`config.mk`:
```
export PLATFORM = asap7
export DESIGN_NAME = irq_stim_gen
export DESIGN_NICKNAME = d
export VERILOG_FILES = /design/src/rtl/irq_stim_gen.sv
export SDC_FILE = /design/constraint.sdc
export NUM_CORES = 1
export LEC_CHECK = 0
export BUFFER_PORTS_ARGS = -buffer_cell BUFx2_ASAP7_75t_R
export CELL_PAD_IN_SITES_DETAIL_PLACEMENT = 1
export CELL_PAD_IN_SITES_GLOBAL_PLACEMENT = 2
export CORE_MARGIN = 1
export CORE_UTILIZATION = 37
export CORNER = BC
export DETAILED_ROUTE_END_ITERATION = 10
export GPL_TIMING_DRIVEN = 0
export PLACE_DENSITY_LB_ADDON = 0.1
export RECOVER_POWER = 25
export SLEW_MARGIN = 20
export SYNTH_ARGS = -nofsm -noshare
export SYNTH_HDL_FRONTEND = slang
export SYNTH_SLANG_ARGS = --single-unit
```
`constraint.sdc`:
```
# times in ps, capacitances in fF
create_clock -name clk -period 275 [get_ports clk]
set_clock_uncertainty 20 [all_clocks]
set_input_delay 0 -clock clk [delete_from_list [all_inputs] [get_ports clk]]
set_output_delay 0 -clock clk [all_outputs]
set_load 10 [all_outputs]
```
`src/rtl/irq_stim_gen.sv`:
```
// Interrupt stimulus generator and run monitor: LFSR-timed, idle-gated round-robin requests
// plus halt/stack-overflow completion flags. Optional ack timeout: IRQ_ACK_TIMEOUT_EN.
module irq_stim_gen #(
  parameter int unsigned NUM_IRQ     = 4,
  parameter int unsigned CNT_WIDTH   = 3,
  parameter logic [15:0] LFSR_SEED   = 16'hACE1,
  parameter logic [15:0] LFSR_TAPS   = 16'hB400,
  parameter int unsigned PMD_SIZE    = 32,
  parameter logic [9:0]  HALT_OP     = 10'b0000000001,
  parameter int unsigned HALT_DELAY  = 10,
  parameter int unsigned ACK_TIMEOUT = 8
) (
  input  logic                clk,
  input  logic                reset,
  input  logic                idle_i,
  input  logic [PMD_SIZE-1:0] pm_op,
  input  logic                stck_ovf,
  input  logic [NUM_IRQ-1:0]  irq_en,
  input  logic [NUM_IRQ-1:0]  irq_ack,
  output logic [NUM_IRQ-1:0]  irq,
  output logic                done,
  output logic                err_ovf,
  output logic                err_ack
);

  localparam int unsigned PtrW  = (NUM_IRQ > 1) ? $clog2(NUM_IRQ) : 1;
  localparam int unsigned HaltW = $clog2(HALT_DELAY + 1);

  typedef enum logic [1:0] {StLoad, StCount, StAssert, StHalted} state_e;

  state_e               state_q, state_d;
  logic [15:0]          lfsr_q, lfsr_d;
  logic [CNT_WIDTH-1:0] cnt_q, cnt_d;
  logic [PtrW-1:0]      ptr_q, ptr_d;
  logic [NUM_IRQ-1:0]   irq_q, irq_d;
  logic                 done_q, done_d;
  logic                 err_ovf_q, err_ovf_d;
  logic                 halt_armed_q, halt_armed_d;
  logic [HaltW-1:0]     halt_cnt_q, halt_cnt_d;
  logic                 halt_match, halt_expire;
  logic                 grant_vld;
  logic [PtrW-1:0]      grant_ch, cand;
  logic                 unused_pm_op;

  assign unused_pm_op = ^pm_op[PMD_SIZE-11:0];

`ifdef IRQ_ACK_TIMEOUT_EN
  localparam int unsigned TmoW = $clog2(ACK_TIMEOUT + 1);
  logic [TmoW-1:0] tmo_q, tmo_d;
  logic            err_ack_q, err_ack_d;
  assign err_ack = err_ack_q;
`else
  localparam int unsigned unused_ack_timeout = ACK_TIMEOUT;
  assign err_ack = 1'b0;
`endif

  assign lfsr_d = {1'b0, lfsr_q[15:1]} ^ (lfsr_q[0] ? LFSR_TAPS : 16'h0000);

  // Halt countdown arms once on the first match; later matches are ignored.
  assign halt_match  = (pm_op[PMD_SIZE-1 -: 10] == HALT_OP);
  assign halt_expire = halt_armed_q && (halt_cnt_q == '0);

  always_comb begin
    halt_armed_d = halt_armed_q;
    halt_cnt_d   = halt_cnt_q;
    if (!halt_armed_q) begin
      if (halt_match && !done_q) begin
        halt_armed_d = 1'b1;
        halt_cnt_d   = HaltW'(HALT_DELAY - 1);
      end
    end else if (halt_cnt_q != '0) begin
      halt_cnt_d = halt_cnt_q - HaltW'(1);
    end
  end

  assign err_ovf_d = err_ovf_q | stck_ovf;
  assign done_d    = done_q | stck_ovf | halt_expire;

  // Round-robin search starting just after the last granted channel.
  always_comb begin
    grant_vld = 1'b0;
    grant_ch  = '0;
    cand      = '0;
    for (int unsigned i = 1; i <= NUM_IRQ; i++) begin
      cand = PtrW'((32'(ptr_q) + i) % NUM_IRQ);
      if (!grant_vld && irq_en[cand]) begin
        grant_vld = 1'b1;
        grant_ch  = cand;
      end
    end
  end

  always_comb begin
    state_d = state_q;
    cnt_d   = cnt_q;
    ptr_d   = ptr_q;
    irq_d   = irq_q;
`ifdef IRQ_ACK_TIMEOUT_EN
    tmo_d     = tmo_q;
    err_ack_d = err_ack_q;
`endif
    if (done_d) begin
      state_d = StHalted;
      irq_d   = '0;
    end else begin
      case (state_q)
        StLoad: begin
          cnt_d   = lfsr_q[CNT_WIDTH-1:0];
          state_d = StCount;
        end
        StCount: begin
          if (idle_i) begin
            if (cnt_q != '0) begin
              cnt_d = cnt_q - CNT_WIDTH'(1);
            end else if (grant_vld) begin
              irq_d           = '0;
              irq_d[grant_ch] = 1'b1;
              ptr_d           = grant_ch;
              state_d         = StAssert;
`ifdef IRQ_ACK_TIMEOUT_EN
              tmo_d           = '0;
`endif
            end
          end
        end
        StAssert: begin
          if (irq_ack[ptr_q]) begin
            irq_d   = '0;
            state_d = StLoad;
          end
`ifdef IRQ_ACK_TIMEOUT_EN
          else if (tmo_q == TmoW'(ACK_TIMEOUT - 1)) begin
            irq_d     = '0;
            err_ack_d = 1'b1;
            state_d   = StLoad;
          end else begin
            tmo_d = tmo_q + TmoW'(1);
          end
`endif
        end
        StHalted: ;
        default: state_d = StLoad;
      endcase
    end
  end

  always_ff @(posedge clk or posedge reset) begin
    if (reset) begin
      state_q      <= StLoad;
      lfsr_q       <= LFSR_SEED;
      cnt_q        <= '0;
      ptr_q        <= PtrW'(NUM_IRQ - 1);
      irq_q        <= '0;
      done_q       <= 1'b0;
      err_ovf_q    <= 1'b0;
      halt_armed_q <= 1'b0;
      halt_cnt_q   <= '0;
    end else begin
      state_q      <= state_d;
      lfsr_q       <= lfsr_d;
      cnt_q        <= cnt_d;
      ptr_q        <= ptr_d;
      irq_q        <= irq_d;
      done_q       <= done_d;
      err_ovf_q    <= err_ovf_d;
      halt_armed_q <= halt_armed_d;
      halt_cnt_q   <= halt_cnt_d;
    end
  end

`ifdef IRQ_ACK_TIMEOUT_EN
  always_ff @(posedge clk or posedge reset) begin
    if (reset) begin
      tmo_q     <= '0;
      err_ack_q <= 1'b0;
    end else begin
      tmo_q     <= tmo_d;
      err_ack_q <= err_ack_d;
    end
  end
`endif

  assign irq     = irq_q;
  assign done    = done_q;
  assign err_ovf = err_ovf_q;

endmodule

```
Word-level counts from Yosys, hierarchy flattened
Cells that the tools add are included.
{"block": "totals", "latchBits": 0, "n_memories": 0, "inputBits": 44, "output_inout_bits": 7, "regBits": 34, "mem_bits_rw": 0, "mem_bits_ro": 0, "word_cells": 102}
{"block": "op_classes", "n_shift": 0, "n_eq_ne": 10, "n_mux": 41, "n_reduce_logical": 23, "bitwise": 6, "magnitude_cmp": 7, "add_sub_neg": 6, "n_mul": 0, "div_mod_pow": 0}
{"cell": "2-to-1 mux 4 bit", "n": 8}
{"cell": "less-than comparator 2 x 3 -> 1 bit, second input constant", "n": 6}
{"cell": "2-to-1 mux 2 bit", "n": 9}
{"cell": "2-to-1 mux 16 bit", "n": 1}
{"cell": "bitwise XOR 15 x 16 -> 16 bit", "n": 1}
{"cell": "AND reduction 5 bit", "n": 3}
{"cell": "2-to-1 mux 1 bit", "n": 12}
{"cell": "!= test 3 bit, second input constant", "n": 4}
{"cell": "binary-select mux 1 bit (select 2 bit)", "n": 5}
{"cell": "equality test 10 x 1 -> 1 bit, second input constant", "n": 1}
{"cell": "one-hot mux 4 bit (2 select lines)", "n": 1}
{"cell": "nonzero test 4 bit", "n": 2}
{"cell": "logical AND 1 bit", "n": 6}
{"cell": "2-to-1 mux 3 bit", "n": 2}
{"cell": "one-hot mux 2 bit (3 select lines)", "n": 1}
{"cell": "one-hot mux 3 bit (2 select lines)", "n": 1}
{"cell": "nonzero test 3 bit", "n": 2}
{"cell": "adder 2 x 1 -> 2 bit, second input constant", "n": 2}
{"cell": "adder 2 bit, second input constant", "n": 2}
{"cell": "zero test 1 bit", "n": 4}
{"cell": "zero test 4 bit", "n": 1}
{"cell": "!= test 2 bit, second input constant", "n": 2}
{"cell": "AND reduction 4 bit", "n": 1}
{"cell": "nonzero test 2 bit", "n": 2}
{"cell": "other kinds (11)", "n": 14}

Longest topological paths before layout
Gate-level depths: netlist of run 1.
{"block": "logic_depth", "word_depth": 22, "depth_mapped": 6}

Least setup slack after synthesis of run 1
OpenSTA, ideal clock, no wires.
{"block": "synth_timing", "kind": "register to register", "start": "register halt_armed_q", "end": "register cnt_q[0]", "path_buffers": 0, "required_time_ps": 240.0, "path_stages_with_launch": 5, "setup_time_ps": 15.0, "setup_slack_ps": 78.2, "arrival_time_ps": 161.8, "cell_sequence": "DFFASRHQNx1 OR5x2 AND2x4 OA211x2 AOI21x1"}
{"block": "synth_via", "elab_chain_len": 4}
{"item": "start: declaration", "line": "38", "text": "logic halt_armed_q, halt_armed_d;"}
{"item": "start signal: assignment", "line": "166", "text": "halt_armed_q <= halt_armed_d;"}
{"item": "logical AND 1 bit", "line": "61", "text": "assign halt_expire = halt_armed_q && (halt_cnt_q == '0);"}
{"item": "bitwise OR 1 bit", "line": "77", "text": "assign done_d = done_q | stck_ovf | halt_expire;"}
{"item": "NOT 1 bit (no line)"}
{"item": "AND reduction 4 bit (no line)"}
{"item": "end signal: assignment", "line": "161", "text": "cnt_q <= cnt_d;"}
{"item": "end: declaration", "line": "33", "text": "logic [CNT_WIDTH-1:0] cnt_q, cnt_d;"}
No other way between the ends.
A chain may end at the register's enable or synchronous reset.

Final worst setup path of run 1
{"block": "layout_timing", "start": "register ptr_q[1]", "end": "register irq_q[1], in the netlist irq[1]"}
{"block": "layout_via", "elab_chain_len": 22}
{"item": "start: declaration", "line": "34", "text": "logic [PtrW-1:0] ptr_q, ptr_d;"}
{"item": "start signal: assignment", "line": "152", "text": "ptr_q <= PtrW'(NUM_IRQ - 1);"}
{"item": "start signal: assignment", "line": "162", "text": "ptr_q <= ptr_d;"}
{"item": "adder 2 x 1 -> 2 bit", "line": "85", "text": "cand = PtrW'((32'(ptr_q) + i) % NUM_IRQ);"}
{"item": "binary-select mux 1 bit (select 2 bit)", "line": "86", "text": "if (!grant_vld && irq_en[cand]) begin"}
{"item": "2-to-1 mux 1 bit (implied by the code)", "line": "86"}
{"item": "2-to-1 mux 1 bit", "line": "86"}
{"item": "zero test 1 bit", "line": "86"}
{"item": "logical AND 1 bit", "line": "86"}
{"item": "2-to-1 mux 1 bit", "line": "86"}
{"item": "zero test 1 bit", "line": "86"}
{"item": "[6 not listed]"}
{"item": "logical AND 1 bit (implied by the code)", "line": "117", "text": "irq_d[grant_ch] = 1'b1;"}
{"item": "2-to-1 mux 1 bit (implied by the code)", "line": "117"}
{"item": "demux 1 bit (select 2 bit)", "line": "117"}
{"item": "2-to-1 mux 4 bit", "line": "115", "text": "end else if (grant_vld) begin"}
{"item": "2-to-1 mux 4 bit", "line": "113", "text": "if (cnt_q != '0) begin"}
{"item": "2-to-1 mux 4 bit", "line": "112", "text": "if (idle_i) begin"}
{"item": "one-hot mux 4 bit (2 select lines)", "line": "106", "text": "case (state_q)"}
{"item": "2-to-1 mux 4 bit", "line": "102", "text": "if (done_d) begin"}
{"item": "end signal: assignment", "line": "163", "text": "irq_q <= irq_d;"}
{"item": "end: declaration", "line": "35", "text": "logic [NUM_IRQ-1:0] irq_q, irq_d;"}
Several ways; a longest one is shown, not always the timed one. The select of a mux whose other input is x is not followed.

==> run_summary.xml, run 1 <==
<?xml version="1.0" encoding="UTF-8"?>
<metrics>
  <group name="min_path">
    <metric name="timing.hold.worst.class" unit="">input port to register</metric>
  </group>
  <group name="floorplan">
    <metric name="fp-row-count" unit="">29</metric>
    <metric name="area_of_the_core_region" unit="µm²">62.6</metric>
    <metric name="num_io_pins" unit="">51</metric>
    <metric name="initial_core_util" unit="%">38.5</metric>
    <metric name="design.die.area" unit="µm²">101</metric>
    <metric name="die_w" unit="µm">10.1</metric>
    <metric name="die_y" unit="µm">10.1</metric>
  </group>
  <group name="placement">
    <metric name="dp_hpwl" unit="µm">338</metric>
    <metric name="gpl.final_weighted_congestion" unit="">0.522</metric>
    <metric name="numPortBuffers" unit="">27</metric>
    <metric name="dpl-instance-area" unit="µm²">29.2</metric>
  </group>
  <group name="sta">
    <metric name="setup-tns-final" unit="ps">0</metric>
    <metric name="max_freq" unit="MHz">4570</metric>
    <metric name="layout_worst_path_cycle_share" unit="%">79.6</metric>
    <metric name="grt_setup_unrepaired" unit="">no</metric>
    <metric name="max_slew.worst_pin.slew" unit="ps">229</metric>
    <metric name="report.final.hold_viol_count" unit="">0</metric>
    <metric name="setup_viol" unit="">0</metric>
    <metric name="timing_max_transition_violations_final" unit="">0</metric>
    <metric name="timing.max_slew.rel_slack" unit="%">28.3</metric>
    <metric name="timing.final.crit_period" unit="ps">219</metric>
  </group>
  <group name="setup_path">
    <metric name="critPathArrivalTime" unit="ps">229</metric>
    <metric name="setup.worst_path.end_class" unit="">register</metric>
    <metric name="worst-endpoint-required" unit="ps">285</metric>
    <metric name="start_kind" unit="">register</metric>
    <metric name="criticalPathCategory" unit="">register to register</metric>
    <metric name="worstPathMaxFanout" unit="">7</metric>
  </group>
  <group name="cells_and_area">
    <metric name="finalInstanceArea" unit="µm²">31.8</metric>
    <metric name="antenna_fix_cells" unit="">0</metric>
    <metric name="layout-drive-gt1-share" unit="%">38.7</metric>
    <metric name="flow.area_growth_from_synthesis" unit="%">31.9</metric>
    <metric name="final_nets" unit="">296</metric>
  </group>
  <group name="yosys">
    <metric name="synth_cell_types" unit="">35</metric>
    <metric name="synth_top_area_share" unit="%">53.5</metric>
    <metric name="synth.largest_area_cell" unit="">DFFASRHQNx1</metric>
    <metric name="ys.warnings.count" unit="">1</metric>
    <metric name="syn_inst" unit="">158</metric>
    <metric name="yosysSeqAreaShare" unit="%">53.5</metric>
    <metric name="netlist_area" unit="µm²">24.1</metric>
    <metric name="syn_avg_cell_area" unit="µm²">0.153</metric>
    <metric name="yosys-top-cells-area" unit="">DFFASRHQNx1, INVx1, NAND2x1, AO31x2, OA211x2</metric>
    <metric name="yosys_register_bits" unit="">34</metric>
  </group>
  <group name="power">
    <metric name="power.leakage" unit="nW">15.3</metric>
    <metric name="power.ir.vdd_worst" unit="V">0.00250</metric>
    <metric name="power.density_cell_area" unit="nW/µm²">7830</metric>
  </group>
  <group name="route">
    <metric name="initialDrtViolationCount" unit="">39</metric>
    <metric name="route.detailed.vias_per_inst" unit="">5.44</metric>
    <metric name="drc" unit="">0</metric>
    <metric name="drt_pre_antenna_iters" unit="">3</metric>
    <metric name="detail-route-antenna-nets" unit="">0</metric>
    <metric name="drt-wirelength-per-cell" unit="µm">1.48</metric>
    <metric name="route.vias.total" unit="">1691</metric>
    <metric name="routed_wl" unit="µm">461</metric>
  </group>
  <group name="clock_tree">
    <metric name="cts_tree" unit="">built</metric>
    <metric name="worstSkewPairLatency" unit="ps">39</metric>
    <metric name="clock_sink_count" unit="">34</metric>
    <metric name="cts.reportedPaths.clkPinSlew" unit="ps">27</metric>
    <metric name="clock-root-buffer" unit="">BUFx2</metric>
    <metric name="cts-htree-levels" unit="">2</metric>
    <metric name="clk_path_buf_depth" unit="">2</metric>
    <metric name="cts_inserted_buffers" unit="">5</metric>
    <metric name="postCtsSetupRepairBufs" unit="">0</metric>
  </group>
  <group name="global_route">
    <metric name="via_count_of_the_first_global_routing_pass" unit="">1785</metric>
    <metric name="globalRoute.totalOverflow" unit="">0</metric>
    <metric name="gr-usage-m4" unit="%">2.15</metric>
    <metric name="grt_util_m2" unit="%">12.1</metric>
    <metric name="grt_busiest_layer" unit="">M3</metric>
    <metric name="grt_pass1_wl" unit="µm">774</metric>
    <metric name="grtUsageTotal" unit="%">6.09</metric>
    <metric name="maximum_number_of_pins_on_one_net_before_global_route_repair" unit="">35</metric>
    <metric name="globalRoutem3Util" unit="%">12.7</metric>
  </group>
  <group name="run">
    <metric name="drv_cap" unit="">0</metric>
  </group>
  <group name="status">
    <metric name="outcome" unit="">complete, no violations</metric>
  </group>
</metrics>
critical path, stage by stage (launching register included):
cell,delay [ps]
DFFASRHQNx1,63
INVx1,19
OA211x2,32
OA21x2,23
NOR2x1,21
AO31x2,19
BUFx2,12
cell usage after synthesis, drive strengths merged:
master / n
INV: 38
DFFASRHQN: 34
NAND2: 13
AO21: 10
OA211: 8
NOR2: 7
OA21: 5
AND2: 4
AND3: 4
AND4: 4
AO31: 4
OAI21: 3
OR3: 3
OR4: 3
XOR2: 3
AOI21: 2
BUF: 2
NAND3: 2
OR5: 2
AO22: 1
AO32: 1
AOI221: 1
OA22: 1
OR2: 1
TIEHI: 1
TIELO: 1
placed cells by master (no fill, tap or decap), types with 3 or more instances in the layout:
master       Yosys  final
XOR2x2           3      3
NOR2x1           6      6
OA21x2           5      5
OAI21x1          3      3
AND2x2           3      3
NAND2x1         12     12
OA211x2          8      8
DFFASRHQNx1     34     34
AO21x1           9      9
OR4x1            3      3
TIEHIx1          1     34
BUFx2            1     60
AND3x1           4      4
INVx1           36     36
AND4x1           3      3
AO31x2           4      4
cell families (layout without fill, tap and decap cells):
| kind of cell | count (synthesis) | count (layout) | share of synthesized area, % |
|---|---|---|---|
| compound gates | 36 | 36 | 18.5 |
| other cells | 2 | 35 | 0.363 |
| simple gates | 43 | 43 | 17.8 |
| flops | 34 | 34 | 53.5 |
| buf+inv | 40 | 102 | 7.92 |
| xor+xnor | 3 | 3 | 2.00 |
power by group:
part	total (mW)	switching, mW	internal [mW]
sequential	0.113	0	0.113
clock	0.103	0.0715	0.0315
combinational	0.0327	0.0181	0.0146
through the flow:
step	util, %	worst slack [ps]	total power, mW	cells	hold slack [ps]
6_report	50.8	56.1	0.249	311	1.97
5_1_grt	50.8	49.7	0.260	311	1.26
4_1_cts	50.6	56.1	0.251	309	0.166
3_5_place_dp	46.7	67.2	0.142	276	-5.17
3_3_place_gp	46.7	68.2	0.142	276	-5.48
2_1_floorplan	-	78.2	0.133	191	-19.0
sequential cells by signal, indices dropped and copies added (netlist names):
name,flops
lfsr_q,16
halt_cnt_q,4
irq,4
cnt_q,3
ptr_q,2
state_q,2
done,1
err_ovf,1
halt_armed_q,1
per-layer routing:
layer / up-vias / part of all wire, % / routed length (µm)
M1: 667 / - / -
M2: 933 / 37 / 172
M3: 61 / 51 / 234
M4: 28 / 5.4 / 25
M5: 2 / 6.1 / 28
M6: 0 / 0 / 0
M7: - / 0 / 0
repair_timing:
item                       CTS  global route
hold endpoints to repair    40             2
setup endpoints to repair    0             0
gates resized for setup      0             0
hold buffers                25             2
path summary, 6_finish.rpt:
path / end / slack, ps / depth (start not counted) / startpoint
min: ptr_q[1]$_DFFE_PP1P_ / 2 / 5 / irq_en[1]
max in group asynchronous: ptr_q[1]$_DFFE_PP1P_ / 151 / 3 / reset
max: irq[1]$_DFFE_PP0P_ / 56 / 6 / ptr_q[1]$_DFFE_PP1P_
max reg2reg: irq[1]$_DFFE_PP0P_ / 56 / 6 / ptr_q[1]$_DFFE_PP1P_
min reg2reg: lfsr_q[8]$_DFF_PP0_ / 9 / 1 / lfsr_q[9]$_DFF_PP0_
min in group asynchronous: lfsr_q[9]$_DFF_PP0_ / 8 / 3 / reset
area by class of cell:
class                   count  area (µm²)
repair buffers             54        3.94
clock buffers               5       0.365
plain buffers               2       0.219
well taps                  58        1.69
inverters                  38        1.69
multi-input cells          82        9.21
tie cells                  35        1.53
fillers                   433        30.8
flip-flops and latches     34        12.9
clock inverters             3       0.248
(Power assumes the default switching activity.)
==> run 2: changes to the inputs <==
Settings changed: CORE_UTILIZATION 37 to 31.
Clock period 275 ps to 190 ps, I/O delays scaled along.
==> run_summary.xml, run 2 (synthesis gave the netlist of run 1 again) <==
<?xml version="1.0" encoding="UTF-8"?>
<metrics>
  <group name="power">
    <metric name="power.ir.vdd_worst" unit="V">0.00251</metric>
    <metric name="clock_power_share" unit="%">41.6</metric>
    <metric name="sequentialPowerShare" unit="%">45.3</metric>
    <metric name="report.power.total" unit="mW">0.362</metric>
    <metric name="power.density_cell_area" unit="nW/µm²">10700</metric>
    <metric name="switching_power" unit="mW">0.131</metric>
    <metric name="power_report.internal_total" unit="mW">0.231</metric>
    <metric name="power.leakage" unit="nW">17.7</metric>
    <metric name="swShare" unit="%">36.1</metric>
    <metric name="comb_power_share" unit="%">13.1</metric>
  </group>
  <group name="setup_path">
    <metric name="worst-endpoint-required" unit="ps">197</metric>
    <metric name="crit-reg2reg-capture" unit="">irq[2]$_DFFE_PP0P_</metric>
    <metric name="worstPathMaxFanout" unit="">6</metric>
    <metric name="setup.worst_path.end_class" unit="">register</metric>
    <metric name="critPathArrivalTime" unit="ps">210</metric>
    <metric name="timing.critical_path.max_delay_family" unit="">compound AO/OA/AOI/OAI gates</metric>
    <metric name="worstPathCellList" unit="">INVx1 -&gt; OA211x2 -&gt; AOI221x1 -&gt; AND4x1 -&gt; AO31x2</metric>
    <metric name="path_buf_inv" unit="">1</metric>
    <metric name="slowest_stage" unit="">DFFASRHQNx1</metric>
    <metric name="timing.reg2reg.worst_path_depth" unit="">5</metric>
    <metric name="minimum_setup_slack_among_reg_to_reg_paths" unit="ps">-13</metric>
    <metric name="criticalPathCategory" unit="">register to register</metric>
    <metric name="start_kind" unit="">register</metric>
    <metric name="cp_slowest_stage_delay" unit="ps">56</metric>
    <metric name="rr_startpoint" unit="">ptr_q[0]$_DFFE_PP1P_</metric>
  </group>
  <group name="placement">
    <metric name="gpl.final_weighted_congestion" unit="">0.517</metric>
    <metric name="dp_hpwl" unit="µm">340</metric>
    <metric name="dpl-instance-area" unit="µm²">29.5</metric>
    <metric name="numPortBuffers" unit="">27</metric>
  </group>
  <group name="cells_and_area">
    <metric name="max_ffs_per_register" unit="">16</metric>
    <metric name="multi_input_area" unit="µm²">9.40</metric>
    <metric name="mostFrequentLayoutCells" unit="">BUFx2, INVx1, DFFASRHQNx1, TIEHIx1, BUFx3</metric>
    <metric name="final_nets" unit="">314</metric>
    <metric name="layout-drive-gt1-share" unit="%">43.9</metric>
    <metric name="postLayoutCoreUtil" unit="%">44.6</metric>
    <metric name="finalInstanceArea" unit="µm²">33.7</metric>
    <metric name="seq_area" unit="µm²">12.9</metric>
    <metric name="fillerInstances" unit="">520</metric>
    <metric name="layout_commonest_cell" unit="">BUFx2</metric>
    <metric name="antenna_fix_cells" unit="">0</metric>
    <metric name="regMostFlops" unit="">lfsr_q</metric>
    <metric name="flow.area_growth_from_synthesis" unit="%">39.7</metric>
  </group>
  <group name="route">
    <metric name="drt-wirelength-per-cell" unit="µm">1.48</metric>
    <metric name="m4_wirelength" unit="µm">28</metric>
    <metric name="route.vias.total" unit="">1823</metric>
    <metric name="routedLengthm2" unit="µm">175</metric>
    <metric name="initialDrtViolationCount" unit="">44</metric>
    <metric name="route.detailed.vias_per_inst" unit="">5.44</metric>
    <metric name="routed_wl" unit="µm">496</metric>
    <metric name="detail-route-antenna-nets" unit="">0</metric>
    <metric name="drc" unit="">0</metric>
    <metric name="drt_pre_antenna_iters" unit="">3</metric>
    <metric name="detailroute.wirelength.m3" unit="µm">252</metric>
    <metric name="routed.top_layer" unit="">M5</metric>
  </group>
  <group name="clock_tree">
    <metric name="clock-root-buffer" unit="">BUFx2</metric>
    <metric name="cts_tree" unit="">built</metric>
    <metric name="cts-htree-levels" unit="">2</metric>
    <metric name="clock_sink_count" unit="">34</metric>
    <metric name="cts.reportedPaths.clkPinSlew" unit="ps">27</metric>
    <metric name="clk_path_buf_depth" unit="">2</metric>
    <metric name="cts_inserted_buffers" unit="">5</metric>
    <metric name="worstSkewPairLatency" unit="ps">39</metric>
  </group>
  <group name="sta">
    <metric name="timing.final.crit_period" unit="ps">203</metric>
    <metric name="timing.max_slew.rel_slack" unit="%">27.4</metric>
    <metric name="worst_slack" unit="ps">-13.4</metric>
    <metric name="grt_setup_unrepaired" unit="">yes</metric>
    <metric name="max_slew.worst_pin.slew" unit="ps">232</metric>
    <metric name="setup-tns-final" unit="ps">-56.7</metric>
    <metric name="timing_max_transition_violations_final" unit="">0</metric>
    <metric name="setup_viol" unit="">6</metric>
    <metric name="max_freq" unit="MHz">4920</metric>
    <metric name="report.final.hold_viol_count" unit="">0</metric>
    <metric name="layout_worst_path_cycle_share" unit="%">107</metric>
  </group>
  <group name="status">
    <metric name="violated_checks" unit="">setup timing</metric>
    <metric name="outcome" unit="">finished with violations</metric>
  </group>
  <group name="floorplan">
    <metric name="fp-row-count" unit="">32</metric>
    <metric name="area_of_the_core_region" unit="µm²">75.6</metric>
    <metric name="initial_core_util" unit="%">31.9</metric>
    <metric name="design.die.area" unit="µm²">117</metric>
    <metric name="die_w" unit="µm">10.8</metric>
    <metric name="num_io_pins" unit="">51</metric>
    <metric name="die_y" unit="µm">10.8</metric>
  </group>
  <group name="min_path">
    <metric name="timing.hold.worst.start" unit="">irq_en[0]</metric>
    <metric name="timing.hold.worst_endpoint" unit="">ptr_q[1]$_DFFE_PP1P_</metric>
    <metric name="min_delay_path_depth" unit="">5</metric>
    <metric name="timing.hold.worst.class" unit="">input port to register</metric>
  </group>
  <group name="global_route">
    <metric name="via_count_of_the_first_global_routing_pass" unit="">1908</metric>
    <metric name="grtUsageTotal" unit="%">5.65</metric>
    <metric name="grt_pass1_wl" unit="µm">817</metric>
    <metric name="maximum_number_of_pins_on_one_net_before_global_route_repair" unit="">35</metric>
    <metric name="globalRoute.totalOverflow" unit="">0</metric>
  </group>
  <group name="run">
    <metric name="drv_cap" unit="">0</metric>
  </group>
</metrics>
run 2: through the flow:
stage / cells / worst slack (ps) / hold WS, ps
3_5_place_dp: 282 / -20.5 / -5.64
3_3_place_gp: 282 / -16.7 / -5.48
2_1_floorplan: 191 / -4.84 / -19.0
6_report: 335 / -13.4 / 2.13
4_1_cts: 330 / -13.2 / 0.822
5_1_grt: 335 / -19.1 / 1.98
run 2: cell type report:
class	count	share of cell area, %
buffer	1	0.216
clock buffer	5	1.08
clock inverter	3	0.736
inverter	38	5.02
multi-input combinational	82	27.9
sequential	34	38.3
tap	64	5.54
tie	35	4.55
timing repair buffer	73	16.7
run 2: per-layer routing:
| layer | vias up | track usage [%] |
|---|---|---|
| M4 | 34 | 1.85 |
| M2 | 1001 | 10.6 |
| M3 | 85 | 11.9 |
| M6 | 0 | 0 |
| M1 | 703 | - |
| M7 | - | 0 |
| M5 | 0 | 3.26 |
run 2: worst max-delay path by stage:
stage	depth (start not counted)	endpoint	from
final	5	irq[2]$_DFFE_PP0P_	ptr_q[0]$_DFFE_PP1P_
after detailed placement	5	irq[2]$_DFFE_PP0P_	ptr_q[1]$_DFFE_PP1P_
after floorplan	5	irq[2]$_DFFE_PP0P_	ptr_q[1]$_DFFE_PP1P_
after global routing	5	irq[3]$_DFFE_PP0P_	ptr_q[0]$_DFFE_PP1P_
after global placement	5	irq[2]$_DFFE_PP0P_	ptr_q[1]$_DFFE_PP1P_
after CTS	5	irq[2]$_DFFE_PP0P_	ptr_q[0]$_DFFE_PP1P_
run 2: repair_timing:
| item | 4_1_cts | 5_1_grt |
|---|---|---|
| setup buffers | 14 | 4 |
| hold buffers | 26 | 3 |
| endpoints found under the hold margin | 38 | 1 |
| pin swaps | 6 | 3 |
| gates resized for setup | 2 | 1 |
| endpoints found under the setup margin | 11 | 10 |
run 2: power by group through the flow:
stage | clock, mW | sequential [mW] | combinational [mW]
final | 0.151 | 0.164 | 0.0473
after global placement | 0 | 0.169 | 0.0362
after floorplan | 0 | 0.169 | 0.0236
after detailed placement | 0 | 0.169 | 0.0369
after global routing | 0.161 | 0.164 | 0.0504
after CTS | 0.154 | 0.164 | 0.0463
run 2: worst min-delay path, cell delays in order:
cell      delay (ps)
BUFx2             10
BUFx2             14
OA211x2           17
AOI221x1          14
AO21x2            20
==> run 3: changes to the inputs <==
Settings changed: CORE_ASPECT_RATIO set to 0.6, CORE_MARGIN 1 to 2.
==> run_summary.xml, run 3 (synthesis gave the netlist of run 1 again) <==
<?xml version="1.0" encoding="UTF-8"?>
<metrics>
  <group name="cells_and_area">
    <metric name="final_nets" unit="">316</metric>
    <metric name="regMostFlops" unit="">lfsr_q</metric>
    <metric name="postLayoutCoreUtil" unit="%">46.2</metric>
    <metric name="antenna_fix_cells" unit="">0</metric>
    <metric name="layoutNonFillerInstCount" unit="">321</metric>
    <metric name="finalInstanceArea" unit="µm²">33.8</metric>
    <metric name="mostFrequentLayoutCells" unit="">BUFx2, INVx1, DFFASRHQNx1, TIEHIx1, BUFx3</metric>
    <metric name="flow.area_growth_from_synthesis" unit="%">40.1</metric>
    <metric name="layout_commonest_cell" unit="">BUFx2</metric>
    <metric name="max_ffs_per_register" unit="">16</metric>
    <metric name="layout-drive-gt1-share" unit="%">44.0</metric>
  </group>
  <group name="route">
    <metric name="route.detailed.vias_per_inst" unit="">5.65</metric>
    <metric name="routedLengthm2" unit="µm">218</metric>
    <metric name="m4_wirelength" unit="µm">59</metric>
    <metric name="route.vias.total" unit="">1815</metric>
    <metric name="routed_wl" unit="µm">563</metric>
    <metric name="detailroute.wirelength.m3" unit="µm">263</metric>
    <metric name="initialDrtViolationCount" unit="">45</metric>
    <metric name="drt-wirelength-per-cell" unit="µm">1.75</metric>
    <metric name="detail-route-antenna-nets" unit="">0</metric>
    <metric name="drc" unit="">0</metric>
    <metric name="drt_pre_antenna_iters" unit="">4</metric>
  </group>
  <group name="global_route">
    <metric name="grtUsageTotal" unit="%">4.33</metric>
    <metric name="maximum_number_of_pins_on_one_net_before_global_route_repair" unit="">35</metric>
    <metric name="globalRoute.totalOverflow" unit="">0</metric>
    <metric name="via_count_of_the_first_global_routing_pass" unit="">1845</metric>
    <metric name="grt_pass1_wl" unit="µm">916</metric>
  </group>
  <group name="sta">
    <metric name="timing_max_transition_violations_final" unit="">0</metric>
    <metric name="report.final.hold_viol_count" unit="">0</metric>
    <metric name="worst_slack" unit="ps">-5.00</metric>
    <metric name="timing.final.crit_period" unit="ps">195</metric>
    <metric name="max_slew.worst_pin.slew" unit="ps">234</metric>
    <metric name="grt_setup_unrepaired" unit="">yes</metric>
    <metric name="max_freq" unit="MHz">5130</metric>
    <metric name="timing.max_slew.rel_slack" unit="%">26.8</metric>
    <metric name="layout_worst_path_cycle_share" unit="%">103</metric>
    <metric name="setup_viol" unit="">5</metric>
    <metric name="setup-tns-final" unit="ps">-19.3</metric>
  </group>
  <group name="floorplan">
    <metric name="design.die.area" unit="µm²">167</metric>
    <metric name="die_y" unit="µm">10.8</metric>
    <metric name="initial_core_util" unit="%">33.0</metric>
    <metric name="die_w" unit="µm">15.4</metric>
    <metric name="num_io_pins" unit="">51</metric>
    <metric name="fp-row-count" unit="">24</metric>
    <metric name="area_of_the_core_region" unit="µm²">73.1</metric>
  </group>
  <group name="power">
    <metric name="comb_power_share" unit="%">11.2</metric>
    <metric name="power.ir.vdd_worst" unit="V">0.00610</metric>
    <metric name="report.power.total" unit="mW">0.431</metric>
    <metric name="power.density_cell_area" unit="nW/µm²">12800</metric>
    <metric name="sequentialPowerShare" unit="%">38.3</metric>
    <metric name="power.leakage" unit="nW">18.3</metric>
    <metric name="switching_power" unit="mW">0.116</metric>
    <metric name="clock_power_share" unit="%">50.6</metric>
    <metric name="swShare" unit="%">26.9</metric>
    <metric name="power_report.internal_total" unit="mW">0.315</metric>
  </group>
  <group name="placement">
    <metric name="numPortBuffers" unit="">27</metric>
    <metric name="post-place-cells" unit="">266</metric>
    <metric name="dp_hpwl" unit="µm">388</metric>
    <metric name="gpl.final_weighted_congestion" unit="">0.511</metric>
    <metric name="dpl-instance-area" unit="µm²">29.0</metric>
  </group>
  <group name="setup_path">
    <metric name="criticalPathCategory" unit="">register to register</metric>
    <metric name="start_kind" unit="">register</metric>
    <metric name="worstPathMaxFanout" unit="">6</metric>
    <metric name="worst-endpoint-required" unit="ps">197</metric>
    <metric name="critPathArrivalTime" unit="ps">202</metric>
    <metric name="minimum_setup_slack_among_reg_to_reg_paths" unit="ps">-5</metric>
    <metric name="setup.worst_path.end_class" unit="">register</metric>
  </group>
  <group name="clock_tree">
    <metric name="clk_path_buf_depth" unit="">2</metric>
    <metric name="clock_sink_count" unit="">34</metric>
    <metric name="cts.reportedPaths.clkPinSlew" unit="ps">16</metric>
    <metric name="cts_inserted_buffers" unit="">5</metric>
    <metric name="cts-htree-levels" unit="">2</metric>
    <metric name="cts_tree" unit="">built</metric>
    <metric name="clock-root-buffer" unit="">BUFx4</metric>
    <metric name="worstSkewPairLatency" unit="ps">41</metric>
  </group>
  <group name="status">
    <metric name="violated_checks" unit="">setup timing</metric>
    <metric name="outcome" unit="">finished with violations</metric>
  </group>
  <group name="min_path">
    <metric name="timing.hold.worst.class" unit="">input port to register</metric>
  </group>
  <group name="run">
    <metric name="drv_cap" unit="">0</metric>
  </group>
</metrics>
==> run 3: worst paths after layout <==
path,from,end,depth (start not counted)
max,ptr_q[0]$_DFFE_PP1P_,irq[2]$_DFFE_PP0P_,6
min,irq_en[0],ptr_q[1]$_DFFE_PP1P_,5
max reg2reg,ptr_q[0]$_DFFE_PP1P_,irq[2]$_DFFE_PP0P_,6
min reg2reg,lfsr_q[12]$_DFF_PP0_,lfsr_q[11]$_DFF_PP1_,1
max in group asynchronous,reset,ptr_q[0]$_DFFE_PP1P_,3
min in group asynchronous,reset,lfsr_q[4]$_DFF_PP0_,3
==> run 3: final cells by class <==
type                    instances  area [µm²]
inverters                      38        1.69
tie cells                      35        1.53
multi-input cells              82        9.39
well taps                      48        1.40
repair buffers                 75        5.80
plain buffers                   1      0.0729
flip-flops and latches         34        12.9
clock buffers                   8       0.991
fillers                       484        39.4
==> run 3: repair_timing <==
item | CTS | global route
endpoints found under the setup margin | 11 | 9
hold buffers | 29 | 0
pin swaps | 12 | 4
endpoints found under the hold margin | 27 | 0
setup buffers | 17 | 2
resized for setup | 1 | 1
==> run 3: power by group through the flow <==
stage                     Sequential [mW]  Combinational, mW  Clock (mW)
final                               0.165             0.0482       0.218
after global routing                0.165             0.0511       0.231
after CTS                           0.165             0.0476       0.223
after detailed placement            0.169             0.0370           0
after global placement              0.169             0.0362           0
after floorplan                     0.169             0.0236           0
==> run 3: per-stage QoR <==
stage,hold WS [ps],setup WS [ps]
floorplan,-19.0,-4.84
global placement,-5.33,-17.3
detailed placement,-4.65,-20.9
CTS,0.251,-4.20
global route,2.57,-10.1
finish,1.26,-5.00
==> run 3: critical path: stages (launching register included) <==
cell and delay, ps:
DFFASRHQNx1 48, BUFx3 20, NAND2x1 7, OA211x2 19, OA21x2 24, OA211x2 24
AO31x2 17
==> run 3: per-layer routing <==
metal	up-vias	GRT usage, %	part of all wire, %
M4	23	2.65	10
M3	80	8.06	47
M5	0	1.62	3.7
M6	0	0	0
M2	1005	8.95	39
M1	707	-	-
M7	-	0	0
